The PDK used here is ASAP7 with modified .lib files: the timing, capacitance and power values were changed, while the .lef, .gds and wire RC files are unchanged. All results below are for the modified .lib, and differ from what the original PDK gives.

$ cat src/rtl/apb_slv_regfile.sv
// -----------------------------------------------------------------------------
// apb_slv_regfile
//
// Small APB-style register file for housekeeping and configuration. It holds
// NUM_REGS-2 read/write words, a saturating 16-bit error counter and a
// constant ID word. Every transfer is stretched by WAIT_CYCLES access cycles
// with P_ready low.
//
// Ports
//   Pclk      in   1   clock, rising edge
//   Prst      in   1   asynchronous reset, active low
//   Paddr     in  32   byte address, decoded live every cycle
//   PSELx     in   1   slave select
//   P_en      in   1   enable, high during the access phase
//   P_WR      in   1   1 = write, 0 = read
//   PWdata    in  32   write data
//   PRdata    out 32   read data, zero unless a clean read is completing
//   P_ready   out  1   transfer completion
//   P_slverr  out  1   error response, only while P_ready is high
//
// Register map (word index from BASE_ADDR)
//   0 .. NUM_REGS-3   RW   general purpose
//   NUM_REGS-2        RO   ERRCNT, 16-bit, zero-extended
//   NUM_REGS-1        RO   ID = 32'hA9B0_0001
//
// FSM
//   state     | meaning
//   ----------+---------------------------------------------------------------
//   ST_IDLE   | no transfer in flight; a setup cycle loads wcnt and moves on
//   ST_ACCESS | access phase; P_ready = (wcnt == 0); completes on P_en edge
// -----------------------------------------------------------------------------
module apb_slv_regfile #(
   parameter logic [31:0] BASE_ADDR   = 32'h0000_A000,
   parameter int          NUM_REGS    = 16,
   parameter int          WAIT_CYCLES = 1
) (
   input  logic        Pclk,
   input  logic        Prst,
   input  logic [31:0] Paddr,
   input  logic        PSELx,
   input  logic        P_en,
   input  logic        P_WR,
   input  logic [31:0] PWdata,
   output logic [31:0] PRdata,
   output logic        P_ready,
   output logic        P_slverr
);

   localparam int                 NUM_RW     = NUM_REGS - 2;
   localparam int                 IDX_W      = $clog2(NUM_REGS);
   localparam logic [32:0]        END_ADDR   = {1'b0, BASE_ADDR} + 33'(4 * NUM_REGS);
   localparam logic [IDX_W-1:0]   IDX_ERRCNT = IDX_W'(NUM_REGS - 2);
   localparam logic [IDX_W-1:0]   IDX_ID     = IDX_W'(NUM_REGS - 1);
   localparam logic [31:0]        ID_VALUE   = 32'hA9B0_0001;
   localparam logic [3:0]         WAIT_INIT  = 4'(WAIT_CYCLES);

   typedef enum logic {
      ST_IDLE   = 1'b0,
      ST_ACCESS = 1'b1
   } state_t;

   state_t      state_q;
   state_t      state_d;
   logic [3:0]  wcnt_q;
   logic [3:0]  wcnt_d;
   logic        complete;

   logic [31:0] regs_q [NUM_RW];
   logic [15:0] errcnt_q;

   // ---------------------------------------------------------------------------
   // Address decode (live Paddr)
   // ---------------------------------------------------------------------------
   logic [31:0]      offset;
   logic [IDX_W-1:0] idx;
   logic             below_base;
   logic             past_end;
   logic             misaligned;
   logic             addr_err;
   logic             wr_ro_err;
   logic             err;
   logic             unused_offset;

   assign offset     = Paddr - BASE_ADDR;
   assign idx        = offset[IDX_W+1:2];
   // Only the word-index bits of the offset matter once the range is checked.
   assign unused_offset = ^{offset[31:IDX_W+2], offset[1:0]};

   assign below_base = (Paddr < BASE_ADDR);
   assign past_end   = ({1'b0, Paddr} >= END_ADDR);
   assign misaligned = |Paddr[1:0];
   assign addr_err   = below_base | past_end | misaligned;
   // The two read-only words sit at the top of the map.
   assign wr_ro_err  = P_WR & ~addr_err & (idx >= IDX_ERRCNT);
   assign err        = addr_err | wr_ro_err;

   // ---------------------------------------------------------------------------
   // FSM
   // ---------------------------------------------------------------------------
   always_ff @(posedge Pclk or negedge Prst) begin
      if (!Prst) begin
         state_q <= ST_IDLE;
         wcnt_q  <= 4'd0;
      end else begin
         state_q <= state_d;
         wcnt_q  <= wcnt_d;
      end
   end

   always_comb begin
      state_d  = state_q;
      wcnt_d   = wcnt_q;
      complete = 1'b0;
      case (state_q)
         ST_IDLE: begin
            // P_en high without a preceding setup is ignored.
            if (PSELx && !P_en) begin
               state_d = ST_ACCESS;
               wcnt_d  = WAIT_INIT;
            end
         end
         ST_ACCESS: begin
            if (!PSELx) begin
               // Master abandoned the transfer: nothing commits, nothing counts.
               state_d = ST_IDLE;
            end else if (P_en) begin
               if (wcnt_q != 4'd0) begin
                  wcnt_d = wcnt_q - 4'd1;
               end else begin
                  complete = 1'b1;
                  state_d  = ST_IDLE;
               end
            end
         end
         default: begin
            state_d = ST_IDLE;
         end
      endcase
   end

   assign P_ready  = (state_q == ST_ACCESS) && (wcnt_q == 4'd0);
   assign P_slverr = P_ready & err;

   // ---------------------------------------------------------------------------
   // Register storage
   // ---------------------------------------------------------------------------
   always_ff @(posedge Pclk or negedge Prst) begin
      if (!Prst) begin
         for (int i = 0; i < NUM_RW; i++) begin
            regs_q[i] <= 32'h0;
         end
      end else if (complete && !err && P_WR) begin
         // err already excludes the read-only words, so idx is an RW slot here.
         for (int i = 0; i < NUM_RW; i++) begin
            if (idx == IDX_W'(i)) begin
               regs_q[i] <= PWdata;
            end
         end
      end
   end

   always_ff @(posedge Pclk or negedge Prst) begin
      if (!Prst) begin
         errcnt_q <= 16'h0;
      end else if (complete && err && (errcnt_q != 16'hFFFF)) begin
         errcnt_q <= errcnt_q + 16'd1;
      end
   end

   // ---------------------------------------------------------------------------
   // Read path; ERRCNT reads its registered value, i.e. the pre-increment count
   // when the same transfer is the one being counted.
   // ---------------------------------------------------------------------------
   logic [31:0] rd_data;

   always_comb begin
      rd_data = 32'h0;
      if (idx == IDX_ID) begin
         rd_data = ID_VALUE;
      end else if (idx == IDX_ERRCNT) begin
         rd_data = {16'h0, errcnt_q};
      end else begin
         for (int i = 0; i < NUM_RW; i++) begin
            if (idx == IDX_W'(i)) begin
               rd_data = regs_q[i];
            end
         end
      end
   end

   assign PRdata = (P_ready && !P_WR && !err) ? rd_data : 32'h0;

endmodule

$ cat config.mk
export PLATFORM = asap7
export DESIGN_NAME = apb_slv_regfile
export DESIGN_NICKNAME = d
export VERILOG_FILES = /design/src/rtl/apb_slv_regfile.sv
export SDC_FILE = /design/constraint.sdc
export NUM_CORES = 1
export LEC_CHECK = 0
export BUFFER_PORTS_ARGS = -buffer_cell BUFx3_ASAP7_75t_R
export CAP_MARGIN = 20
export CORE_ASPECT_RATIO = 0.6
export CORE_MARGIN = 1
export CORE_UTILIZATION = 35
export CORNER = TC
export DETAILED_ROUTE_END_ITERATION = 6
export PLACE_DENSITY_LB_ADDON = 0.08
export RECOVER_POWER = 50
export SYNTH_ARGS = -nofsm -noshare
export SYNTH_HDL_FRONTEND = slang
export SYNTH_SLANG_ARGS = --single-unit
export TC_NLDM_LIB_FILES = /design/modified/asap7sc7p5t_AO_RVT_TT_nldm_211120.lib /design/modified/asap7sc7p5t_INVBUF_RVT_TT_nldm_220122.lib /design/modified/asap7sc7p5t_OA_RVT_TT_nldm_211120.lib /design/modified/asap7sc7p5t_SIMPLE_RVT_TT_nldm_211120.lib /design/modified/asap7sc7p5t_SEQ_RVT_TT_nldm_220123.lib
$ cat constraint.sdc
# times in ps, capacitances in fF
create_clock -name Pclk -period 730 [get_ports Pclk]
set_input_delay 109.5 -clock Pclk [delete_from_list [all_inputs] [get_ports Pclk]]
set_output_delay 109.5 -clock Pclk [all_outputs]
set_load 1 [all_outputs]
$ cat asap7_excerpts/config.mk
# Some lines of asap7/config.mk
# A value set with ?= is a default, which the design's own settings replace.
export DONT_USE_CELLS          = *x1p*_ASAP7* *xp*_ASAP7*
export DONT_USE_CELLS          += SDF* ICG*
export MIN_ROUTING_LAYER       ?= M2
export MIN_CLK_ROUTING_LAYER   ?= M4
export MAX_ROUTING_LAYER       ?= M7
$ cat asap7_excerpts/tech.lef
# Some lines of asap7/lef/asap7_tech_1x_201209.lef
LAYER M1
  TYPE ROUTING ;
  DIRECTION VERTICAL ;
  PITCH 0.036 ;
  WIDTH 0.018 ;
END M1
LAYER M2
  TYPE ROUTING ;
  DIRECTION HORIZONTAL ;
  WIDTH 0.018 ;
  PITCH 0.045 0.036 ;
END M2
LAYER M3
  TYPE ROUTING ;
  DIRECTION VERTICAL ;
  PITCH 0.036 ;
  WIDTH 0.018 ;
END M3
LAYER M4
  TYPE ROUTING ;
  DIRECTION HORIZONTAL ;
  PITCH 0.048 ;
  WIDTH 0.024 ;
END M4
LAYER M5
  TYPE ROUTING ;
  DIRECTION VERTICAL ;
  PITCH 0.048 ;
  WIDTH 0.024 ;
END M5
LAYER M6
  TYPE ROUTING ;
  DIRECTION HORIZONTAL ;
  PITCH 0.064 ;
  WIDTH 0.032 ;
END M6
LAYER M7
  TYPE ROUTING ;
  DIRECTION VERTICAL ;
  PITCH 0.064 ;
  WIDTH 0.032 ;
  TYPE ROUTING ;
  DIRECTION VERTICAL ;
END M7
# Some lines of asap7/lef/asap7sc7p5t_28_R_1x_220121a.lef
SITE asap7sc7p5t
  CLASS CORE ;
  SIZE 0.054 BY 0.270 ;
END asap7sc7p5t
$ cat asap7_excerpts/setRC.tcl
# Some lines of asap7/setRC.tcl
# kohm/um and fF/um, for estimates until the routed wires are extracted.
set_layer_rc -layer M2 -resistance 4.62311E-02 -capacitance 1.84542E-01
set_layer_rc -layer M3 -resistance 3.63251E-02 -capacitance 1.53955E-01
set_layer_rc -layer M4 -resistance 2.03083E-02 -capacitance 1.89434E-01
set_layer_rc -layer M5 -resistance 1.93005E-02 -capacitance 1.71593E-01
set_layer_rc -layer M6 -resistance 1.18619E-02 -capacitance 1.76146E-01
set_layer_rc -layer M7 -resistance 1.25311E-02 -capacitance 1.47030E-01
set_wire_rc -signal -resistance 3.23151E-02 -capacitance 1.73323E-01
set_wire_rc -clock -resistance 5.13971E-02 -capacitance 1.44549E-01
$ cat asap7_excerpts/modified/cells.lib
/* modified .lib: these are not the original PDK's values */
/* An excerpt, not the whole library; the values are the modified ones that the flow read. It holds,
   for a selection of cell families, the type with the most instances after synthesis of run 1. It
   also covers part of the worst setup path after synthesis of run 1. Delay tables are given for
   some arcs of that path, cut to the rows and columns near its slews and loads. Where several
   tables fit an arc's edges, the slowest sets its delay; tables that set no delay on this path are
   left out. The other tables are samples, cut to their first index points. Units and nominal
   conditions, the same in each file, are given once. Other cells, attributes and tables are
   omitted. */
/* /design/modified/asap7sc7p5t_AO_RVT_TT_nldm_211120.lib (modified) */
library (asap7sc7p5t_AO_RVT_TT_nldm_211120) {
  delay_model : table_lookup;
  capacitive_load_unit (1,ff);
  leakage_power_unit : "1pW";
  time_unit : "1ps";
  voltage_unit : "1V";
  input_threshold_pct_fall : 50;
  input_threshold_pct_rise : 50;
  nom_voltage : 0.7;
  output_threshold_pct_fall : 50;
  output_threshold_pct_rise : 50;
  slew_lower_threshold_pct_fall : 10;
  slew_lower_threshold_pct_rise : 10;
  slew_upper_threshold_pct_fall : 90;
  slew_upper_threshold_pct_rise : 90;
  lu_table_template (delay_template_7x7_x1) {
    variable_1 : input_net_transition;
    variable_2 : total_output_net_capacitance;
  }
  cell (AO21x1_ASAP7_75t_R) {
    area : 0.08748;
    leakage_power () {
      value : 106.773;
    }
    pin (Y) {
      direction : output;
      function : "(A1 * A2) + (B)";
    }
    pin (A1) {
      direction : input;
      capacitance : 0.594947;
    }
    pin (A2) {
      direction : input;
      capacitance : 0.609921;
    }
    pin (B) {
      direction : input;
      capacitance : 0.610689;
    }
  }
  cell (AO221x1_ASAP7_75t_R) {
    area : 0.1458;
    pin (Y) {
      direction : output;
      function : "(A1 * A2) + (B1 * B2) + (C)";
      timing () {
        related_pin : "C";
        timing_sense : positive_unate;
        timing_type : combinational;
        when : "(A1 * !A2 * B1 * !B2)";
        cell_fall (delay_template_7x7_x1) {
          index_1 ("5, 10, 20, 40");
          index_2 ("0.72, 1.44");
          values ( \
            "19.3616, 21.7263", \
            "20.1791, 22.5543", \
            "21.8009, 24.187", \
            "24.9287, 27.3125" \
          );
        }
      }
    }
    pin (A1) {
      direction : input;
      capacitance : 0.504944;
    }
    pin (A2) {
      direction : input;
      capacitance : 0.468238;
    }
    pin (B1) {
      direction : input;
      capacitance : 0.554085;
    }
    pin (B2) {
      direction : input;
      capacitance : 0.518901;
    }
    pin (C) {
      direction : input;
      capacitance : 0.515374;
    }
  }
}
/* /design/modified/asap7sc7p5t_INVBUF_RVT_TT_nldm_220122.lib (modified) */
library (asap7sc7p5t_INVBUF_RVT_TT_nldm_211120) {
  lu_table_template (delay_template_7x7_x1) {
    variable_1 : input_net_transition;
    variable_2 : total_output_net_capacitance;
  }
  cell (BUFx2_ASAP7_75t_R) {
    area : 0.0729;
    leakage_power () {
      value : 107.777;
    }
    pin (Y) {
      direction : output;
      function : "A";
    }
    pin (A) {
      direction : input;
      capacitance : 0.566336;
    }
  }
  cell (BUFx3_ASAP7_75t_R) {
    area : 0.08748;
    pin (Y) {
      direction : output;
      function : "A";
      timing () {
        related_pin : "A";
        timing_sense : positive_unate;
        timing_type : combinational;
        cell_fall (delay_template_7x7_x1) {
          index_1 ("10, 20");
          index_2 ("5.76, 11.52");
          values ( \
            "15.5671, 19.8376", \
            "17.9026, 22.0647" \
          );
        }
      }
    }
    pin (A) {
      direction : input;
      capacitance : 0.667365;
    }
  }
  cell (INVx1_ASAP7_75t_R) {
    area : 0.04374;
    leakage_power () {
      value : 29.1605;
    }
    pin (Y) {
      direction : output;
      function : "!A";
      timing () {
        related_pin : "A";
        timing_sense : negative_unate;
        timing_type : combinational;
        cell_rise (delay_template_7x7_x1) {
          index_1 ("5, 10, 20");
          index_2 ("0.72, 1.44, 2.88");
          values ( \
            "6.69994, 9.54601, 15.1082", \
            "8.43838, 11.2674, 16.7935", \
            "11.2454, 14.8105, 20.5297" \
          );
        }
      }
    }
    pin (A) {
      direction : input;
      capacitance : 0.681921;
    }
  }
}
/* /design/modified/asap7sc7p5t_OA_RVT_TT_nldm_211120.lib (modified) */
library (asap7sc7p5t_OA_RVT_TT_nldm_211120) {
  lu_table_template (delay_template_7x7_x1) {
    variable_1 : input_net_transition;
    variable_2 : total_output_net_capacitance;
  }
  power_lut_template (power_template_7x7_x1) {
    variable_1 : input_transition_time;
    variable_2 : total_output_net_capacitance;
  }
  cell (OA21x2_ASAP7_75t_R) {
    area : 0.10206;
    leakage_power () {
      value : 183.157;
    }
    pin (Y) {
      direction : output;
      function : "(A1 * B) + (A2 * B)";
      timing () {
        related_pin : "A1";
        timing_sense : positive_unate;
        timing_type : combinational;
        cell_rise (delay_template_7x7_x1) {
          index_1 ("5, 10, 20");
          index_2 ("1.44, 2.88");
          values ( \
            "13.883, 16.3104", \
            "14.8841, 17.3098", \
            "17.0628, 19.4517" \
          );
        }
      }
      internal_power () {
        related_pin : "B";
        when : "(!A1 * A2)";
        rise_power (power_template_7x7_x1) {
          index_1 ("5, 10");
          index_2 ("1.44, 2.88");
          values ( \
            "0.259164, 0.271688", \
            "0.253639, 0.265786" \
          );
        }
      }
    }
    pin (A1) {
      direction : input;
      capacitance : 0.482575;
    }
    pin (A2) {
      direction : input;
      capacitance : 0.508855;
    }
    pin (B) {
      direction : input;
      capacitance : 0.498209;
    }
  }
}
/* /design/modified/asap7sc7p5t_SIMPLE_RVT_TT_nldm_211120.lib (modified) */
library (asap7sc7p5t_SIMPLE_RVT_TT_nldm_211120) {
  lu_table_template (delay_template_7x7_x1) {
    variable_1 : input_net_transition;
    variable_2 : total_output_net_capacitance;
  }
  power_lut_template (power_template_7x7_x1) {
    variable_1 : input_transition_time;
    variable_2 : total_output_net_capacitance;
  }
  cell (AND2x2_ASAP7_75t_R) {
    area : 0.08748;
    leakage_power () {
      value : 122.825;
    }
    pin (Y) {
      direction : output;
      function : "(A * B)";
      timing () {
        related_pin : "A";
        timing_sense : positive_unate;
        timing_type : combinational;
        cell_rise (delay_template_7x7_x1) {
          index_1 ("5, 10");
          index_2 ("1.44, 2.88, 5.76");
          values ( \
            "14.1276, 16.7327, 21.2588", \
            "15.0082, 17.6054, 22.149" \
          );
        }
      }
    }
    pin (A) {
      direction : input;
      capacitance : 0.492993;
    }
    pin (B) {
      direction : input;
      capacitance : 0.536848;
    }
  }
  cell (NAND2x1_ASAP7_75t_R) {
    area : 0.08748;
    leakage_power () {
      value : 57.4784;
    }
    pin (Y) {
      direction : output;
      function : "(!A) + (!B)";
      timing () {
        related_pin : "A";
        timing_sense : negative_unate;
        timing_type : combinational;
        cell_rise (delay_template_7x7_x1) {
          index_1 ("5, 10");
          index_2 ("0.72, 1.44");
          values ( \
            "9.44316, 12.1406", \
            "11.0042, 13.7901" \
          );
        }
      }
      internal_power () {
        related_pin : "B";
        rise_power (power_template_7x7_x1) {
          index_1 ("5, 10, 20");
          index_2 ("0.72, 1.44");
          values ( \
            "0.215223, 0.223785", \
            "0.206756, 0.213464", \
            "0.19838, 0.203484" \
          );
        }
      }
    }
    pin (A) {
      direction : input;
      capacitance : 0.861459;
    }
    pin (B) {
      direction : input;
      capacitance : 0.861588;
    }
  }
  cell (NOR2x1_ASAP7_75t_R) {
    area : 0.08748;
    leakage_power () {
      value : 82.0628;
    }
    pin (Y) {
      direction : output;
      function : "(!A * !B)";
      timing () {
        related_pin : "B";
        timing_sense : negative_unate;
        timing_type : combinational;
        cell_rise (delay_template_7x7_x1) {
          index_1 ("5, 10, 20");
          index_2 ("0.72, 1.44, 2.88");
          values ( \
            "4.68536, 6.36285, 9.61459", \
            "5.53667, 7.25576, 10.4723", \
            "6.9984, 9.02036, 12.3251" \
          );
        }
      }
    }
    pin (A) {
      direction : input;
      capacitance : 0.771047;
    }
    pin (B) {
      direction : input;
      capacitance : 0.783229;
    }
  }
  cell (OR3x1_ASAP7_75t_R) {
    area : 0.08748;
    leakage_power () {
      value : 59.2719;
    }
    pin (Y) {
      direction : output;
      function : "(A) + (B) + (C)";
      timing () {
        related_pin : "A";
        timing_sense : positive_unate;
        timing_type : combinational;
        cell_fall (delay_template_7x7_x1) {
          index_1 ("10, 20");
          index_2 ("0.72, 1.44");
          values ( \
            "21.6963, 24.6089", \
            "24.0213, 26.9267" \
          );
        }
      }
    }
    pin (A) {
      direction : input;
      capacitance : 0.67432;
    }
    pin (B) {
      direction : input;
      capacitance : 0.630491;
    }
    pin (C) {
      direction : input;
      capacitance : 0.630817;
    }
  }
  cell (OR4x1_ASAP7_75t_R) {
    area : 0.10206;
    pin (Y) {
      direction : output;
      function : "(A) + (B) + (C) + (D)";
      timing () {
        related_pin : "B";
        timing_sense : positive_unate;
        timing_type : combinational;
        cell_fall (delay_template_7x7_x1) {
          index_1 ("5, 10");
          index_2 ("0.72, 1.44");
          values ( \
            "27.8138, 31.1091", \
            "28.6377, 31.9415" \
          );
        }
      }
    }
    pin (A) {
      direction : input;
      capacitance : 0.679639;
    }
    pin (B) {
      direction : input;
      capacitance : 0.629115;
    }
    pin (C) {
      direction : input;
      capacitance : 0.624466;
    }
    pin (D) {
      direction : input;
      capacitance : 0.646644;
    }
  }
  cell (TIEHIx1_ASAP7_75t_R) {
    area : 0.04374;
    leakage_power () {
      value : 0.648856;
    }
    pin (H) {
      direction : output;
      function : "1";
    }
  }
  cell (XNOR2x2_ASAP7_75t_R) {
    area : 0.16038;
    leakage_power () {
      value : 160.845;
    }
    pin (Y) {
      direction : output;
      function : "(A * B) + (!A * !B)";
      timing () {
        related_pin : "A";
        timing_sense : positive_unate;
        timing_type : combinational;
        when : "B";
        cell_rise (delay_template_7x7_x1) {
          index_1 ("5, 10");
          index_2 ("1.44, 2.88");
          values ( \
            "12.9596, 15.1467", \
            "13.6429, 15.8297" \
          );
        }
      }
    }
    pin (A) {
      direction : input;
      capacitance : 0.797577;
    }
    pin (B) {
      direction : input;
      capacitance : 0.771085;
    }
  }
}
/* /design/modified/asap7sc7p5t_SEQ_RVT_TT_nldm_220123.lib (modified) */
library (asap7sc7p5t_SEQ_RVT_TT_nldm_220123) {
  lu_table_template (delay_template_7x7) {
    variable_1 : input_net_transition;
    variable_2 : total_output_net_capacitance;
  }
  power_lut_template (passive_power_template_7x1) {
    variable_1 : input_transition_time;
  }
  cell (DFFASRHQNx1_ASAP7_75t_R) {
    area : 0.37908;
    leakage_power () {
      value : 259.7;
    }
    pin (QN) {
      direction : output;
      function : "IQN";
      timing () {
        related_pin : "CLK";
        timing_sense : non_unate;
        timing_type : rising_edge;
        cell_rise (delay_template_7x7) {
          index_1 ("5, 10");
          index_2 ("0.72, 1.44, 2.88");
          values ( \
            "37.9516, 41.7897, 48.1012", \
            "39.2279, 43.0647, 49.3805" \
          );
        }
      }
    }
    pin (CLK) {
      direction : input;
      capacitance : 0.416609;
      internal_power () {
        when : "(!D * !RESETN * !SETN * !QN)";
        rise_power (passive_power_template_7x1) {
          index_1 ("5, 10");
          values ( \
            "0.328427, 0.324853" \
          );
        }
      }
    }
    pin (D) {
      direction : input;
      capacitance : 0.505511;
    }
    pin (RESETN) {
      direction : input;
      capacitance : 0.665811;
    }
    pin (SETN) {
      direction : input;
      capacitance : 0.971505;
    }
    ff (IQN,IQNN) {
      clear : "!SETN";
      clocked_on : "CLK";
      next_state : "!D";
      preset : "!RESETN";
    }
  }
}
(results with the modified .lib)
# Cells and area after synthesis of run 1, for the excerpt's cell types
# cell_type n area_um2
set synth_cells_by_type {}
lappend synth_cells_by_type {OA21x2 523 53.377}
lappend synth_cells_by_type {DFFASRHQNx1 469 177.789}
lappend synth_cells_by_type {NAND2x1 461 40.328}
lappend synth_cells_by_type {BUFx2 145 10.570}
lappend synth_cells_by_type {AO21x1 115 10.060}
lappend synth_cells_by_type {OR3x1 45 3.937}
lappend synth_cells_by_type {AND2x2 44 3.849}
lappend synth_cells_by_type {AO221x1 31 4.520}
lappend synth_cells_by_type {OR4x1 26 2.654}
lappend synth_cells_by_type {INVx1 21 0.919}
lappend synth_cells_by_type {NOR2x1 17 1.487}
lappend synth_cells_by_type {BUFx3 14 1.225}
lappend synth_cells_by_type {XNOR2x2 7 1.123}
lappend synth_cells_by_type {TIEHIx1 1 0.044}
lappend synth_cells_by_type {{types not in the excerpt (24)} 343 44.688}
lappend synth_cells_by_type {{all cells} 2262 356.568}

# Cell delays on the worst setup path before layout of run 1
# OpenSTA, ideal clock, no wires.
dict set report synth_launch {
  path_type {in2out}
  input_arrival_ps 109.5
}
# cell_type arc edges input_transition_ps load_cap_fF arc_delay_ps
set synth_arcs {}
lappend synth_arcs {OR4x1 D->Y fall->fall 0.0 0.58 28.2}
lappend synth_arcs {OR5x1 E->Y fall->fall 10.5 0.67 37.5}
lappend synth_arcs {OR3x1 A->Y fall->fall 12.8 0.63 22.0}
lappend synth_arcs {OR4x1 B->Y fall->fall 9.2 0.67 28.3}
lappend synth_arcs {BUFx3 A->Y fall->fall 11.1 6.15 16.1}
lappend synth_arcs {OR3x1 B->Y fall->fall 11.7 0.57 22.9}
lappend synth_arcs {BUFx2 A->Y fall->fall 8.9 7.14 19.5}
lappend synth_arcs {AO221x1 C->Y fall->fall 18.0 0.78 21.7}
lappend synth_arcs {NOR2x1 B->Y fall->rise 8.4 1.00 5.9}
dict set report synth_path_end {
  t_arrival_ps 311.5
  required_ps 620.5
  slack_ps 309.0
}

(results with the modified .lib)
==> run metrics, run 1 <==
GRT Total Usage=10.5%; RSZ-0062 raised after global routing=no; worst path required time=621 ps; commonest non-fill, non-tap cell in the layout=OA21x2; CTS Hold Bufs=0; average cell area after synthesis=0.158 um^2; Worst Clk Skew=6.58 ps; Root Driver=BUFx8; leakage power=294 nW; Routed WL=10300 um; synthesized flop and latch total=469; failing checks=capacitance limit, slew limit; worst-path maximum fanout=41; clock tree buffer depth=3; HP Class=reg -> reg; worst path cell trace=BUFx3 -> INVx1 -> BUFx6f -> NAND2x1 -> NOR2x1 -> AO21x1 -> AO221x1 -> AO21x1 -> AOI21x1 -> BUFx3; IO buf count=102; Post-Syn Area=357 um^2; core area=0.00101 mm^2; Inst Count DP=2888; GPL Wtd Cong=0.564; Die Span Y=26.7 um; Max-Cap Viols=2; post-synthesis adder-cell area fraction=0%; Slew Viols, Final=312; Ant. Diodes=0; sequential area share after synthesis=49.9%; area grow syn2layout=8.63%; kind of critical path=in -> out; ratio of cells with drive above 1 in the final layout=35.6%; Sw Ratio=25.4%; Die W=43.2 um; # Post-CTS Setup Buffers=0; share of the synthesized area in the top cell type=49.9%; largest net degree at the start of global routing=157; vias per cell=8.68; Cell Int Power=1.14 mW; hpwl dp=6550 um; area share of and/or/nand/nor cells after synthesis=16.8%; Final ANT Viol Nets=0; period utilization=78.8%; # H-tree levels=1; largest family of logic cells by synthesized area=compound AO/OA/AOI/OAI gates; first-pass GRT wire length=14700 um; initial DRC count=625; Worst Setup Start Kind=input port; vias in the first global route=21600; Setup TNS=0 ps; nets@finish=2755; Synth area leaders=DFFASRHQNx1 (50%), OA21x2 (15%), NAND2x1 (11%), OA22x2 (3.2%), BUFx2 (3.0%); compound-cell area share of the yosys netlist=27.6%; Psw=0.387 mW; Post-Route Utilization=38.3%; VDD IR-drop max=1.63 mV; final setup fails=0; status=complete, but fails checks; Worst R2R Setup Slack=330 ps; Initial Utilization=35.3%; XOR/XNOR Fraction of Synth Area=0.540%; final non-filler cell total=2930; Clk pwr share=31.1%; total grt overflow=0; Vias=25400; Arrival @ worst endpoint=466 ps; clock sinks=469; Design Power=1.53 mW; Bufs and invs on worst path=4; DIE AREA=0.00115 mm^2; Yosys cell types=38; cell taking the most area after synthesis=DFFASRHQNx1; I/O pin total=103; CP max-delay cell=NOR2x1; DR WL/cell=3.52 um; Synth Instances=2262; Sequential Power Share=55.5%; Gate power share=13.4%; # rows=91; Worst Setup End Kind=output port; CTS tree=done; Final min period=575 ps; drt first pass iters=4; post_cts resized=0; TritonCTS Buffers=23; worst skew pair latency=64 ps; Hold Vio Cnt, Final=0; warnings from Yosys=1; max_slew headroom=-76.4%; power density over cell area=3940 mW/mm^2; Top Family by Delay on Critical Path=simple AND/OR/NAND/NOR gates; clock-pin slew on the worst setup and hold paths=20 ps; most frequent cells in the layout=OA21x2 (523), DFFASRHQNx1 (469), TIEHIx1 (469); Worst-Margin Slew=564 ps; Residual DRC=0; largest stage delay on the critical path=84 ps; Max Fclk=1740 MHz
## synth_stat cells
| master | count |
|---|---|
| BUFx6f | 12 |
| OA33x2 | 5 |
| OR4x1 | 26 |
| BUFx12f | 2 |
| BUFx4f | 29 |
| AO221x1 | 31 |
| NAND2x2 | 8 |
| OR3x1 | 45 |
| AND4x1 | 12 |
| NAND2x1 | 461 |
| XOR2x2 | 5 |
| OAI21x1 | 4 |
| OR2x2 | 40 |
| AO32x1 | 10 |
| AOI21x1 | 20 |
| OR5x1 | 5 |
| OA22x2 | 79 |
| NOR2x1 | 17 |
| INVx1 | 21 |
| TIEHIx1 | 1 |
| BUFx2 | 145 |
| XNOR2x2 | 7 |
| AO222x2 | 4 |
| AOI221x1 | 8 |
| AO31x2 | 1 |
| AO21x1 | 115 |
| AND3x1 | 12 |
| BUFx3 | 14 |
| OA211x2 | 47 |
| NOR3x1 | 1 |
| AND2x2 | 44 |
| OAI22x1 | 1 |
| AO22x1 | 10 |
| DFFASRHQNx1 | 469 |
| OA222x2 | 23 |
| OR3x2 | 1 |
| OA21x2 | 523 |
| AOI211x1 | 4 |
## flip-flops by register name (all words and copies together) (netlist names)
name      count
regs_q      448
state_q       1
wcnt_q        4
errcnt_q     16
## final timing paths
path	cells after the start	to	start
min in group asynchronous	1	regs_q[72]$_DFFE_PN0P_	Prst
hold reg to reg	1	errcnt_q[14]$_DFFE_PN0P_	errcnt_q[15]$_DFFE_PN0P_
hold / removal	1	errcnt_q[14]$_DFFE_PN0P_	errcnt_q[15]$_DFFE_PN0P_
setup / recovery	10	PRdata[2]	Paddr[2]
setup reg to reg	7	regs_q[386]$_DFFE_PN0P_	wcnt_q[0]$_DFFE_PN0P_
max in group asynchronous	2	regs_q[345]$_DFFE_PN0P_	Prst
## logic make-up after synthesis
| group | count (synthesis) |
|---|---|
| AO/OA/AOI/OAI | 885 |
| AND/OR/NAND/NOR | 672 |
| flip-flops | 469 |
| buffers and inverters | 223 |
| XOR/XNOR | 12 |
| other | 1 |
## routing by layer
layer	wire [um]	vias up	GRT usage [%]
M1	-	8326	-
M2	4680	15400	28.7
M3	4740	1535	20.0
M4	692	162	1.36
M5	208	0	1.25
M6	0	0	0
M7	0	-	0
## area by class of cell
cell class	count	area [um^2]
Clock inverter	6	0.496
Multi-Input combinational cell	1569	160
Sequential cell	469	178
Fill cell	4831	624
Tap cell	228	6.65
Inverter	21	0.919
Clock buffer	35	8.91
Tie cell	469	20.5
Timing Repair Buffer	133	11.7
## through the flow
stage	hold WS (ps)	worst slack (ps)	area, um^2
after floorplan	40.8	309	377
after global placement	43.2	171	378
after detailed placement	43.6	167	378
after CTS	43.3	165	388
after global routing	42.0	144	387
final	41.1	155	387
## power groups by stage
stage | Combinational, mW | Sequential (mW) | Clock (mW)
global placement | 0.204 | 0.861 | 0
floorplan | 0.151 | 0.857 | 0
global route | 0.214 | 0.846 | 0.504
CTS | 0.205 | 0.846 | 0.482
finish | 0.205 | 0.847 | 0.475
detailed placement | 0.204 | 0.861 | 0
Note: power is estimated with default switching activity, not from simulation.
==> inputs of run 2 (changes only) <==
--- a/config.mk
+++ b/config.mk
@@ -5,6 +5,7 @@
 export SDC_FILE = /design/constraint.sdc
 export NUM_CORES = 1
 export LEC_CHECK = 0
+export ABC_AREA = 1
 export BUFFER_PORTS_ARGS = -buffer_cell BUFx3_ASAP7_75t_R
 export CAP_MARGIN = 20
 export CORE_ASPECT_RATIO = 0.6
==> constraint.sdc (replaced) <==
# times in ps, capacitances in fF
create_clock -name Pclk -period 530 [get_ports Pclk]
set_input_delay 79.5 -clock Pclk [delete_from_list [all_inputs] [get_ports Pclk]]
set_output_delay 79.5 -clock Pclk [all_outputs]
set_load 1 [all_outputs]
(results with the modified .lib)
==> run 2 against run 1 <==
The flow still finishes with violations (capacitance limit, slew limit). Combinational power grew 4%. Cell count is 25% higher. Flip-flop and latch count did not move. Register-to-register slack lost 160 ps. Critical endpoint is now PRdata[6]. Wire length shrank 0.52%.
==> run metrics, run 2 <==
status=complete, but fails checks (unchanged); failing checks=capacitance limit, slew limit (unchanged); power density over cell area=3920 mW/mm^2 (was 3940 mW/mm^2); Critical R2R Capture=regs_q[433]$_DFFE_PN0P_ (was regs_q[386]$_DFFE_PN0P_); clock tree buffer depth=3 (unchanged); Max-Cap Viols=1 (was 2); DIE AREA=0.00133 mm^2 (was 0.00115 mm^2); Vias=27800 (was 25400); Worst R2R Setup Slack=170 ps (was 330 ps); max FFs per register=448 (unchanged); Max Fclk=2490 MHz; TritonCTS Buffers=24 (was 23); clock-pin slew on the worst setup and hold paths=13 ps (was 20 ps); synthesized flop and latch total=469 (unchanged); Post-Syn Area=413 um^2 (was 357 um^2); Setup TNS=0 ps (unchanged); final setup fails=0 (unchanged); crit path from=Paddr[4] (was Paddr[2]); Synth Instances=2960 (was 2262); vias in the first global route=25300 (was 21600); share of the synthesized area in the top cell type=43.1% (was 49.9%); I/O pin total=103 (unchanged); Final ANT Viol Nets=0 (unchanged); post_cts resized=0 (unchanged); leakage power=314 nW (was 294 nW); warnings from Yosys=1 (unchanged); Ant. Diodes=0 (unchanged); GPL Wtd Cong=0.552 (was 0.564); vias per cell=7.56 (was 8.68); worst path required time=451 ps (was 621 ps); largest registers=regs_q x448, errcnt_q x16, wcnt_q x4 (unchanged); Worst Setup End Kind=output port (unchanged); cell taking the most area after synthesis=DFFASRHQNx1 (unchanged); CTS tree=done (unchanged); Worst Clk Skew=5.67 ps (was 6.58 ps); sequential area share after synthesis=43.1% (was 49.9%); ratio of cells with drive above 1 in the final layout=9.34% (was 35.6%); Synth area leaders=DFFASRHQNx1 (43%), OAI21x1 (28%), NOR2x1 (7.4%), INVx1 (5.7%), BUFx2 (2.7%) (was DFFASRHQNx1 (50%), OA21x2 (15%), NAND2x1 (11%), OA22x2 (3.2%), BUFx2 (3.0%)); Routed WL=10300 um (about the same); CTS Hold Bufs=0 (unchanged); most frequent cell after synthesis=OAI21x1 (was OA21x2); average cell area after synthesis=0.139 um^2 (was 0.158 um^2); RSZ-0062 raised after global routing=no (unchanged); period utilization=75.6%; GRT Total Usage=9.22% (was 10.5%); CP endpoint=PRdata[6] (was PRdata[2]); Arrival @ worst endpoint=321 ps (was 466 ps); Reg with most FFs=regs_q (unchanged); Worst Setup Start Kind=input port (unchanged); first-pass GRT wire length=15300 um (was 14700 um); area grow syn2layout=9.20% (was 8.63%); Die W=46.3 um (was 43.2 um); HP Class=in -> async (was reg -> reg); core area=0.00117 mm^2 (was 0.00101 mm^2); Sequential Power Share=42.2% (was 55.5%); initial DRC count=460 (was 625); Clk pwr share=45.8% (was 31.1%); Yosys cell types=36 (was 38); DR WL/cell=2.80 um (was 3.52 um); top_reg_cell synth=DFFASRHQNx1 (unchanged); clock sinks=469 (unchanged); IO buf count=102 (unchanged); # rows=98 (was 91); Final min period=401 ps; hpwl dp=6870 um (was 6550 um); Sw Ratio=29.7% (was 25.4%); commonest non-fill, non-tap cell in the layout=OAI21x1 (was OA21x2); Cell Int Power=1.24 mW (was 1.14 mW); Root Driver=BUFx16f (was BUFx8); Hold Vio Cnt, Final=0 (unchanged); worst skew pair latency=57 ps (was 64 ps); Post-synth ARST share=100% (unchanged); nets@finish=3476 (was 2755); Fill cells=5699 (was 4831); total grt overflow=0 (unchanged); Synth top cells by count=OAI21x1 (982), INVx1 (536), DFFASRHQNx1 (469), NOR2x1 (347), BUFx2 (155) (was OA21x2 (523), DFFASRHQNx1 (469), NAND2x1 (461), BUFx2 (145), AO21x1 (115)); largest net degree at the start of global routing=125 (was 157); # H-tree levels=1 (unchanged); Worst-Margin Slew=487 ps (was 564 ps); VDD IR-drop max=2.89 mV (was 1.63 mV); Die Span Y=28.6 um (was 26.7 um); drt first pass iters=4 (unchanged); kind of critical path=in -> out (unchanged); Hold WS=31.9 ps (was 41.1 ps); max_slew headroom=-52.3% (was -76.4%); Gate power share=12.0% (was 13.4%); most frequent cells in the layout=OAI21x1 (982), INVx1 (532), DFFASRHQNx1 (469), TIEHIx1 (469), NOR2x1 (347) (was OA21x2 (523), DFFASRHQNx1 (469), TIEHIx1 (469)); r2r worst-path depth=9 (was 7); Psw=0.526 mW (was 0.387 mW); Reg2Reg Launch Point=state_q$_DFF_PN0_ (was wcnt_q[0]$_DFFE_PN0P_); worst-path maximum fanout=23 (was 41); Residual DRC=0 (unchanged); # Post-CTS Setup Buffers=0 (unchanged); Initial Utilization=35.2% (was 35.3%); Slew Viols, Final=125 (was 312)
## run 2: changes by cell type after synthesis, moves of 43 or more
cell	delta
NAND2x1	-389
OA211x2	-43
INVx1	+515
AO21x1	-65
NOR3x1	+62
OAI21x1	+978
OA21x2	-483
NOR2x1	+330
OA22x2	-77
## run 2: worst min-delay path by stage
stage / from / to / cells after the start
6_report: Prst / errcnt_q[7]$_DFFE_PN0P_ / 1
5_1_grt: Prst / errcnt_q[7]$_DFFE_PN0P_ / 1
4_1_cts: Prst / errcnt_q[7]$_DFFE_PN0P_ / 1
3_5_place_dp: errcnt_q[15]$_DFFE_PN0P_ / errcnt_q[15]$_DFFE_PN0P_ / 1
3_3_place_gp: errcnt_q[15]$_DFFE_PN0P_ / errcnt_q[15]$_DFFE_PN0P_ / 1
2_1_floorplan: errcnt_q[15]$_DFFE_PN0P_ / errcnt_q[15]$_DFFE_PN0P_ / 1
## run 2: through the flow
step           instance area, um^2  power (mW)  utilization [%]  setup slack (ps)  cells
2_1_floorplan                  433       0.917                -               236   3428
3_3_place_gp                   438       0.976             37.4               141   3627
3_5_place_dp                   438       0.977             37.4               138   3627
4_1_cts                        451        1.79             38.5               137   3671
5_1_grt                        451        1.83             38.5               117   3671
6_report                       451        1.77             38.5               129   3671
## run 2: logic make-up after synthesis
| kind of cell | share of synthesized area [%] |
|---|---|
| simple gates | 12.9 |
| buf+inv | 10.5 |
| other cells | 0.0106 |
| xor+xnor | 0.427 |
| compound gates | 33.1 |
| flops | 43.1 |
## run 2: worst max-delay path, cell delays in order
cell     delay, ps
BUFx3           11
INVx1           11
NOR2x1          18
INVx1           20
NOR2x1          46
INVx2           30
BUFx10          23
OA21x2          23
AOI21x1          7
OAI21x1          7
AOI21x1          8
BUFx3           13
## run 2: area by class of cell
| type | instances | area (um^2) | share of cell area, % |
|---|---|---|---|
| inverter | 545 | 24.0 | 5.33 |
| clock inverter | 5 | 0.408 | 0.0906 |
| sequential | 469 | 178 | 39.4 |
| tie | 469 | 20.5 | 4.55 |
| timing repair buffer | 179 | 16.9 | 3.74 |
| multi-input combinational | 1719 | 191 | 42.4 |
| tap | 246 | 7.17 | 1.59 |
| clock buffer | 39 | 12.7 | 2.81 |
## run 2: metal layers
layer,vias up,routed length [um],track usage [%]
M7,-,0,0
M6,0,0,0
M5,2,228,1.29
M4,147,601,1.22
M3,1238,5010,18.6
M2,16500,4420,23.9
M1,9882,-,-
## run 2: power groups by stage
stage | registers (mW) | logic, mW | clock network [mW]
final | 0.747 | 0.213 | 0.810
after global routing | 0.747 | 0.226 | 0.852
after CTS | 0.748 | 0.216 | 0.822
after detailed placement | 0.762 | 0.215 | 0
after global placement | 0.762 | 0.214 | 0
after floorplan | 0.759 | 0.159 | 0
==> inputs of run 3 (changes only) <==
--- a/config.mk
+++ b/config.mk
@@ -5,7 +5,7 @@
 export SDC_FILE = /design/constraint.sdc
 export NUM_CORES = 1
 export LEC_CHECK = 0
-export ABC_AREA = 1
+export ABC_AREA = 0
 export BUFFER_PORTS_ARGS = -buffer_cell BUFx3_ASAP7_75t_R
 export CAP_MARGIN = 20
 export CORE_ASPECT_RATIO = 0.6
==> constraint.sdc (replaced) <==
# times in ps, capacitances in fF
create_clock -name Pclk -period 356 [get_ports Pclk]
set_input_delay 53.4 -clock Pclk [delete_from_list [all_inputs] [get_ports Pclk]]
set_output_delay 53.4 -clock Pclk [all_outputs]
set_load 1 [all_outputs]
(results with the modified .lib)
==> run 3 against run 2 <==
The flow now finishes without violations. Cell count shrank 18%. Non-clock buffer count increased by 40. Worst hold slack got worse by 25 ps. Combinational power grew 100%. Wire length down 2.9%. Die area decreased by 13%. Flip-flop and latch count stayed put. First-iteration DRC count up 29%. Register-to-register slack got worse by 150 ps.
==> run metrics, run 3 (synthesized netlist as in run 1, its figures left out) <==
status=complete, no violations (was complete, but fails checks); GRT Total Usage=10.1% (was 9.22%); leakage power=311 nW (was 314 nW); hpwl dp=6860 um (was 6870 um); DIE AREA=0.00115 mm^2 (was 0.00133 mm^2); HP Class=in -> reg (was in -> async); largest registers=regs_q x448, errcnt_q x16, wcnt_q x4 (unchanged); max_slew headroom=4.49% (was -52.3%); total grt overflow=0 (unchanged); nets@finish=2842 (was 3476); Hold Vio Cnt, Final=0 (unchanged); Vias=25500 (was 27800); Root Driver=BUFx8 (was BUFx16f); drt first pass iters=4 (unchanged); TritonCTS Buffers=24 (unchanged); area grow syn2layout=11.4% (was 9.20%); core area=0.00101 mm^2 (was 0.00117 mm^2); Reg with most FFs=regs_q (unchanged); most frequent cells in the layout=OA21x2 (523), DFFASRHQNx1 (469), TIEHIx1 (469) (was OAI21x1 (982), INVx1 (532), DFFASRHQNx1 (469), TIEHIx1 (469), NOR2x1 (347)); Sw Ratio=25.5% (was 29.7%); Psw=0.802 mW (was 0.526 mW); power density over cell area=7900 mW/mm^2 (was 3920 mW/mm^2); Sequential Power Share=55.2% (was 42.2%); vias in the first global route=21900 (was 25300); DR WL/cell=3.30 um (was 2.80 um); VDD IR-drop max=5.05 mV (was 2.89 mV); clock tree buffer depth=3 (unchanged); max FFs per register=448 (unchanged); Clk pwr share=31.0% (was 45.8%); clock-pin slew on the worst setup and hold paths=14 ps (was 13 ps); RSZ-0062 raised after global routing=no (unchanged); first-pass GRT wire length=14400 um (was 15300 um); kind of critical path=reg -> out (was in -> out); I/O pin total=103 (unchanged); largest net degree at the start of global routing=75 (was 125); Worst Setup Start Kind=flip-flop (was input port); vias per cell=8.46 (was 7.56); Final min period=340 ps; Die Span Y=26.7 um (was 28.6 um); Initial Utilization=35.3% (was 35.2%); Die W=43.2 um (was 46.3 um); final non-filler cell total=3018 (was 3671); # H-tree levels=1 (unchanged); Max-Cap Viols=0 (was 1); # Post-CTS Setup Buffers=0 (unchanged); Ant. Diodes=0 (unchanged); Final ANT Viol Nets=0 (unchanged); ratio of cells with drive above 1 in the final layout=37.6% (was 9.34%); # rows=91 (was 98); period utilization=95.6%; Gate power share=13.8% (was 12.0%); IO buf count=102 (unchanged); Residual DRC=0 (unchanged); Arrival @ worst endpoint=287 ps (was 321 ps); GPL Wtd Cong=0.569 (was 0.552); CTS tree=done (unchanged); Cell Int Power=2.34 mW (was 1.24 mW); clock sinks=469 (unchanged); Setup TNS=0 ps (unchanged); worst path required time=303 ps (was 451 ps); initial DRC count=595 (was 460); post_cts resized=0 (unchanged); Slew Viols, Final=0 (was 125); worst skew pair latency=61 ps (was 57 ps); Fill cells=4834 (was 5699); worst-path maximum fanout=9 (was 23); final setup fails=0 (unchanged); Worst Setup End Kind=output port (unchanged); Inst Count DP=2973 (was 3627); Worst-Margin Slew=306 ps (was 487 ps); Max Fclk=2940 MHz; Routed WL=9960 um (was 10300 um); commonest non-fill, non-tap cell in the layout=OA21x2 (was OAI21x1); Worst Clk Skew=6.45 ps (was 5.67 ps)
run 3: changes by cell type in the layout (fill, tap and decap cells not counted), sizes merged, moves of 37 or more:
cell	delta
INV	-523
OA22	+77
AND2	+38
OAI21	-978
OR3	+43
NOR2	-335
OA211	+43
NAND2	+382
OR2	+40
BUF	+37
NOR3	-63
AO21	+65
OA21	+483
run 3: layout make-up:
class	count	area (um^2)	area share [%]
clock buffer	36	8.91	2.24
clock inverter	7	0.758	0.191
inverter	21	0.919	0.231
multi-input combinational	1569	160	40.4
sequential	469	178	44.8
tap	228	6.65	1.67
tie	469	20.5	5.16
timing repair buffer	219	21.3	5.37
run 3: path summary, 6_finish.rpt:
| check | startpoint | depth (start not counted) | slack, ps | end |
|---|---|---|---|---|
| worst max-delay path | wcnt_q[0]$_DFFE_PN0P_ | 8 | 16 | PRdata[25] |
| worst min-delay path | PWdata[29] | 2 | 7 | regs_q[349]$_DFFE_PN0P_ |
| worst max register to register | wcnt_q[0]$_DFFE_PN0P_ | 8 | 19 | regs_q[379]$_DFFE_PN0P_ |
| worst min register to register | errcnt_q[15]$_DFFE_PN0P_ | 1 | 43 | errcnt_q[14]$_DFFE_PN0P_ |
| max in group asynchronous | Prst | 3 | 124 | regs_q[439]$_DFFE_PN0P_ |
| min in group asynchronous | Prst | 2 | 26 | errcnt_q[10]$_DFFE_PN0P_ |
run 3: per-layer routing:
metal	wire length [um]	GRT usage (%)	share of wire, %	vias up
M5	172	1.01	1.7	0
M2	4410	27.6	44	15400
M1	-	-	-	8501
M3	4610	19.4	46	1493
M4	771	1.67	7.7	139
M7	0	0	0	-
M6	0	0	0	0
run 3: critical path: stages, from the launching register on:
cell and delay [ps]:
DFFASRHQNx1 57, AND3x1 28, NAND2x1 17, OR3x1 34, OR3x1 29, BUFx6f 14, AO221x1 22, NOR2x1 7
BUFx3 11
run 3: repair_timing:
action,in CTS,in global routing
hold endpoints to repair,24,0
hold buffers,2,0
setup endpoints to repair,0,0
run 3: power by group through the flow:
| stage | registers (mW) | clock network [mW] | logic [mW] |
|---|---|---|---|
| floorplan | 1.76 | 0 | 0.310 |
| global placement | 1.76 | 0 | 0.433 |
| detailed placement | 1.76 | 0 | 0.433 |
| CTS | 1.73 | 0.987 | 0.434 |
| global route | 1.73 | 1.03 | 0.453 |
| finish | 1.73 | 0.974 | 0.433 |
run 3: stage by stage:
stage	power [mW]	setup slack, ps	hold slack [ps]	cell area [um^2]	util (%)
6_report	3.14	15.7	6.87	397	39.3
5_1_grt	3.22	4.34	3.30	397	39.3
4_1_cts	3.15	13.9	1.25	398	39.3
3_5_place_dp	2.20	19.6	42.4	388	38.4
3_3_place_gp	2.20	21.1	43.3	388	38.4
2_1_floorplan	2.07	47.2	37.7	377	-
